===== config.mk =====
export PLATFORM = ihp-sg13g2
export DESIGN_NAME = packing_ctrl
export DESIGN_NICKNAME = d
export VERILOG_FILES = /design/src/rtl/packing_pkg.sv /design/src/rtl/pack_stats_cnt.sv /design/src/rtl/packing_ctrl.sv
export SDC_FILE = /design/constraint.sdc
export NUM_CORES = 1
export LEC_CHECK = 0
export ABC_AREA = 0
export BUFFER_PORTS_ARGS = -buffer_cell sg13g2_buf_2
export CAP_MARGIN = 20
export CELL_PAD_IN_SITES_DETAIL_PLACEMENT = 0
export CELL_PAD_IN_SITES_GLOBAL_PLACEMENT = 2
export CORE_AREA = 25 25 172 102
export CTS_CLUSTER_DIAMETER = 80
export DETAILED_ROUTE_END_ITERATION = 7
export DIE_AREA = 0 0 197 127
export PLACE_DENSITY_LB_ADDON = 0.1
export REMOVE_ABC_BUFFERS = 1
export SLEW_MARGIN = 10
export SYNTH_ARGS = -nofsm -noshare
export SYNTH_HDL_FRONTEND = slang
export SYNTH_SLANG_ARGS = --single-unit

===== constraint.sdc =====
create_clock -name i_clk -period 2 [get_ports i_clk]
set_input_delay 0.4 -clock i_clk [delete_from_list [all_inputs] [get_ports i_clk]]
set_output_delay 0.4 -clock i_clk [all_outputs]
set_load 0.02 [all_outputs]

===== src/rtl/packing_pkg.sv =====
// Shared types and defaults for the length-packing controller.
package packing_pkg;

  localparam int PACK_OUT_WIDTH = 128;
  localparam int PACK_MAX_LEN   = 64;

  typedef logic [7:0] fill_cnt_t;

  typedef enum logic [2:0] {
    ST_IDLE   = 3'd0,
    ST_ACCEPT = 3'd1,
    ST_EMIT   = 3'd2,
    ST_PAD    = 3'd3,
    ST_FINAL  = 3'd4
  } pack_state_e;

endpackage


===== src/rtl/pack_stats_cnt.sv =====
// Saturating word and bit counters for the packing controller statistics.
module pack_stats_cnt (
  input  logic        i_clk,
  input  logic        i_reset,
  input  logic        word_inc,
  input  logic        bit_inc,
  input  logic [6:0]  bit_len,
  output logic [31:0] o_word_count,
  output logic [31:0] o_bit_count
);

  logic [32:0] bit_sum;

  assign bit_sum = {1'b0, o_bit_count} + {26'd0, bit_len};

  always_ff @(posedge i_clk or negedge i_reset) begin
    if (!i_reset) begin
      o_word_count <= '0;
      o_bit_count  <= '0;
    end else begin
      if (word_inc && (o_word_count != '1))
        o_word_count <= o_word_count + 32'd1;
      if (bit_inc)
        o_bit_count <= bit_sum[32] ? '1 : bit_sum[31:0];
    end
  end

endmodule


===== src/rtl/packing_ctrl.sv =====
// Length-packing sequencer: fill accumulator, word emit handshake and end-of-stream pad/flush.
// Optional statistics counters are built when PACK_STATS_EN is defined.
//
// state  | meaning
// IDLE   | no stream in progress, waiting for the first code
// ACCEPT | taking one code length per cycle into the packing register
// EMIT   | full word pending, upstream held off until the consumer takes it
// PAD    | pad the partial last word up to OUT_WIDTH
// FINAL  | last word handed off, pulse finish and return to IDLE
module packing_ctrl
  import packing_pkg::*;
#(
  parameter int OUT_WIDTH = PACK_OUT_WIDTH,
  parameter int MAX_LEN   = PACK_MAX_LEN
) (
  input  logic       i_clk,
  input  logic       i_reset,
  input  logic       i_valid,
  output logic       o_ready,
  input  logic [6:0] i_total_length,
  input  logic       i_finish,
  output logic       o_store_flag,
  output logic [7:0] o_shift_amount,
  output logic       o_push_flag,
  output logic       o_output_flag,
  output logic       o_stop_flag,
  output logic       o_fill_flag,
  output logic       o_fill_ctrl,
  output logic       o_out_valid,
  input  logic       i_out_ready,
  output logic       o_finish_final,
  output fill_cnt_t  o_fill_count
`ifdef PACK_STATS_EN
  ,
  output logic [31:0] o_word_count,
  output logic [31:0] o_bit_count
`endif
);

  localparam logic [8:0] OUT_W9 = 9'(OUT_WIDTH);

  pack_state_e state, state_nxt;
  fill_cnt_t   c_nxt;
  logic        fin_pend;
  logic        fin_now;
  logic        accept;
  logic        len_nz;
  logic [8:0]  sum;
  logic        push;
  logic        boundary;
  logic        spill;

  assign accept  = i_valid && o_ready;
  assign len_nz  = (i_total_length != 7'd0);
  assign fin_now = fin_pend || i_finish;
  assign sum     = {1'b0, o_fill_count} + {2'b00, i_total_length};

  always_comb begin
    state_nxt = state;
    c_nxt     = o_fill_count;
    push      = 1'b0;
    boundary  = 1'b0;
    spill     = 1'b0;
    case (state)
      ST_IDLE, ST_ACCEPT: begin
        if (accept) begin
          state_nxt = ST_ACCEPT;
          if (len_nz) begin
            if (sum < OUT_W9) begin
              c_nxt = sum[7:0];
              push  = 1'b1;
            end else begin
              c_nxt     = fill_cnt_t'(sum - OUT_W9);
              boundary  = 1'b1;
              spill     = (sum != OUT_W9);
              state_nxt = ST_EMIT;
            end
          end
        end
        // A boundary crossing always emits first; the pad decision waits for the handshake.
        if (!boundary && fin_now)
          state_nxt = (c_nxt != '0) ? ST_PAD : ST_FINAL;
      end
      ST_EMIT: begin
        if (i_out_ready) begin
          if (fin_now) state_nxt = (o_fill_count != '0) ? ST_PAD : ST_FINAL;
          else         state_nxt = ST_ACCEPT;
        end
      end
      ST_PAD: begin
        state_nxt = ST_EMIT;
        c_nxt     = '0;
      end
      ST_FINAL: state_nxt = ST_IDLE;
      default:  state_nxt = ST_IDLE;
    endcase
  end

  always_ff @(posedge i_clk or negedge i_reset) begin
    if (!i_reset) begin
      state          <= ST_IDLE;
      fin_pend       <= 1'b0;
      o_fill_count   <= '0;
      o_ready        <= 1'b0;
      o_store_flag   <= 1'b0;
      o_shift_amount <= '0;
      o_push_flag    <= 1'b0;
      o_output_flag  <= 1'b0;
      o_stop_flag    <= 1'b0;
      o_fill_flag    <= 1'b0;
      o_fill_ctrl    <= 1'b0;
      o_out_valid    <= 1'b0;
      o_finish_final <= 1'b0;
    end else begin
      state          <= state_nxt;
      o_fill_count   <= c_nxt;
      fin_pend       <= (state == ST_FINAL) ? 1'b0 : fin_now;
      o_ready        <= (state_nxt == ST_IDLE) || (state_nxt == ST_ACCEPT);
      o_store_flag   <= accept;
      o_push_flag    <= push;
      o_stop_flag    <= spill;
      o_output_flag  <= boundary || (state == ST_PAD);
      o_fill_ctrl    <= (state == ST_PAD);
      o_fill_flag    <= (state == ST_PAD) || ((state == ST_EMIT) && o_fill_flag && !i_out_ready);
      o_out_valid    <= (state_nxt == ST_EMIT);
      o_finish_final <= (state_nxt == ST_FINAL);
      if (accept || (state == ST_PAD))
        o_shift_amount <= o_fill_count;
    end
  end

`ifdef PACK_STATS_EN
  pack_stats_cnt u_stats (
    .i_clk        (i_clk),
    .i_reset      (i_reset),
    .word_inc     ((state == ST_EMIT) && i_out_ready),
    .bit_inc      (accept),
    .bit_len      (i_total_length),
    .o_word_count (o_word_count),
    .o_bit_count  (o_bit_count)
  );
`endif

  a_len_legal: assert property (@(posedge i_clk) disable iff (!i_reset)
    accept |-> (int'(i_total_length) <= MAX_LEN));

endmodule


==> results.sh <==
export IMPL_avgSynthCellArea_sq_um=14.1
export IMPL_power_density_nw_per_um2=688
export IMPL_worstHoldPathType="reg2reg"
export IMPL_criticalPathCategory="in2reg"
export IMPL_ctsResizeCount=0
export IMPL_numCtsBuffers=5
export IMPL_hold_path_depth=1
export IMPL_grtUsageTotal_pct=4.66
export IMPL_skew_ns=0.00127
export IMPL_cts_tree="built"
export IMPL_finalHoldViolCount=0
export IMPL_max_clock_path_buffers=2
export IMPL_endpoint_kind="flip-flop"
export IMPL_syn_to_final_growth_pct=12.2
export IMPL_port_buffers=36
export IMPL_yosys_warnings=1
export IMPL_via_count=1932
export IMPL_p_leak_nw=407
export IMPL_cts_root_buf="buf_8"
export IMPL_grt_max_degree=9
export IMPL_coreArea_sq_um=10500
export IMPL_wl_metal4_um=13
export IMPL_fp_dieH_um=127
export IMPL_antenna_cells=0
export IMPL_path_max_fanout=5
export IMPL_mostFrequentLayoutCells="38 x buf_2, 34 x nor2_1, 28 x dfrbpq_1, 28 x buf_1, 26 x o21ai_1"
export IMPL_cts_setup_buffers=0
export IMPL_drv_fanout=0
export IMPL_ir_worst_vdd_v=0.00497
export IMPL_rsz0062_at_grt="false"
export IMPL_power_mw=2.86
export IMPL_dp_hpwl_mm=6.94
export IMPL_routed_via_density=6.13
export IMPL_rows=19
export IMPL_dp_cells=310
export IMPL_drc=0
export IMPL_required_ns=2.02
export IMPL_boundaryPins=37
export IMPL_wl_metal2_mm=4.03
export IMPL_postSynthCellCount=263
export IMPL_cp_start_kind="input port"
export IMPL_drt_initial_drc_count=70
export IMPL_num_fill_cells=712
export IMPL_finalCriticalPeriod_ns=1.76
export IMPL_metal3WireLength_mm=4.43
export IMPL_yosysSeqAreaShare_pct=37.1
export IMPL_cts_hold_buf=0
export IMPL_final_layout_size_suffix_gt1_share_pct=14.3
export IMPL_clock_latency_ns=0.14
export IMPL_final_nets=329
export IMPL_crit_arrival_ns=1.78
export IMPL_post_route_util_pct=39.5
export IMPL_slew_headroom_pct=86.8
export IMPL_dr_pass1_iters=4
export IMPL_ys_ff_latch=28
export IMPL_start_util_pct=35.2
export IMPL_multi_input_area_sq_um=2020
export IMPL_grt_pass1_vias=2141
export IMPL_place_gp_congestion=0.503
export IMPL_r2r_slack_ns=0.30
export IMPL_htreeDepth=2
export IMPL_grt_pass1_wl_mm=13.4
export IMPL_rr_worst_depth=9
export IMPL_worst_slew_pin_slew_ns=0.330
export IMPL_antenna_found_initial=0
export IMPL_clk_pin_slew_ns=0.03
export IMPL_seq_area_sq_um=1370
export IMPL_ys_types=28
export IMPL_drtAntennaViolNets=0
export IMPL_post_drt_wl_per_cell_um=26.9
export IMPL_fin_cells=315
export IMPL_grt_remaining_overflow=0
export IMPL_final_common_cell="buf_2"
export IMPL_clock_sinks=28
export IMPL_die_area_sq_um=25000
export IMPL_fin_ws_ns=0.241
export IMPL_finalWirelength_mm=8.47
export IMPL_setup_viol=0
export IMPL_synth_area_sq_um=3700
export IMPL_fmax_ghz=0.568
export IMPL_nWellTaps=0
export IMPL_highest_layer="Metal4"
export IMPL_fp_dieW_um=197
export IMPL_dp_slack_ns=0.0264
export IMPL_tns_ns=0
export IMPL_post_route_period_util_pct=88.0
export IMPL_slew_viol_final=0
export IMPL_status="finished, final reports clean"
export IMPL_drv_cap=0
layer usage:
| metal | up-vias | global-route usage [%] |
|---|---|---|
| Metal5 | - | 0 |
| Metal1 | 1042 | - |
| Metal3 | 6 | 9.02 |
| Metal4 | 0 | 0 |
| Metal2 | 884 | 9.63 |
through the flow:
step / cell area (sq um) / hold WS [ns]
2_1_floorplan: 3490 / 0.310
3_3_place_gp: 4040 / 0.304
3_5_place_dp: 4040 / 0.310
4_1_cts: 4150 / 0.318
5_1_grt: 4150 / 0.331
6_report: 4150 / 0.316
power breakdown:
group          switching [mW]  internal [mW]  total (mW)
clock network           0.134          0.185       0.320
registers               0.125           1.06        1.19
logic                   0.801          0.552        1.35
Yosys cell counts, drive strengths merged:
cell type | count | area (sq um)
nor2 | 34 | 247
dfrbpq | 28 | 1370
o21ai | 26 | 236
nand2 | 22 | 160
a21oi | 21 | 196
buf | 19 | 214
inv | 17 | 92.5
mux2 | 14 | 254
nand3 | 11 | 99.8
xnor2 | 10 | 145
a21o | 8 | 102
nor3 | 8 | 72.6
nor4 | 8 | 87.1
nand3b | 6 | 76.2
or2 | 6 | 54.4
nand4 | 5 | 54.4
a22oi | 4 | 43.4
a221oi | 3 | 43.5
and2 | 3 | 27.2
and3 | 3 | 38.1
and4 | 2 | 30.8
nand2b | 2 | 18.1
or4 | 2 | 29.0
nor2b | 1 | 9.07
worst paths after layout:
path | startpoint | endpoint
setup / recovery | i_total_length[0] | state[0]
hold / removal | o_shift_amount[6] | o_shift_amount[6]
setup reg to reg | o_fill_count[1] | state[0]
hold reg to reg | o_shift_amount[6] | o_shift_amount[6]
max in group asynchronous | i_reset | o_stop_flag
min in group asynchronous | i_reset | o_shift_amount[3]
worst max-delay path: stages:
cell      delay [ns]
buf_2           0.06
a21o_1          0.14
a221oi_1        0.17
buf_1           0.16
o21ai_1         0.10
a21o_1          0.17
mux2_1          0.16
nand4_1         0.17
o21ai_1         0.15
nand3_1         0.08
final cells by class:
class,count,area share (%)
inverters,17,2.23
multi-input cells,199,48.7
flip-flops and latches,28,33.0
clock buffers,5,2.84
repair buffers,66,13.2
sequential cells by signal (all words and copies together), names as in the netlist:
name            cells
o_finish_final      1
o_fill_count        8
o_stop_flag         1
o_fill_flag         1
o_ready             1
o_shift_amount      8
o_push_flag         1
fin_pend            1
o_fill_ctrl         1
state               2
o_store_flag        1
o_out_valid         1
o_output_flag       1
cell families after synthesis:
| kind of cell | Yosys count | share of synthesized area, % |
|---|---|---|
| compound gates | 62 | 16.8 |
| mux | 14 | 6.86 |
| simple gates | 113 | 27.1 |
| flops | 28 | 37.1 |
| xor+xnor | 10 | 3.92 |
| buf+inv | 36 | 8.28 |
No activity file was read; power rests on OpenSTA's default activity.
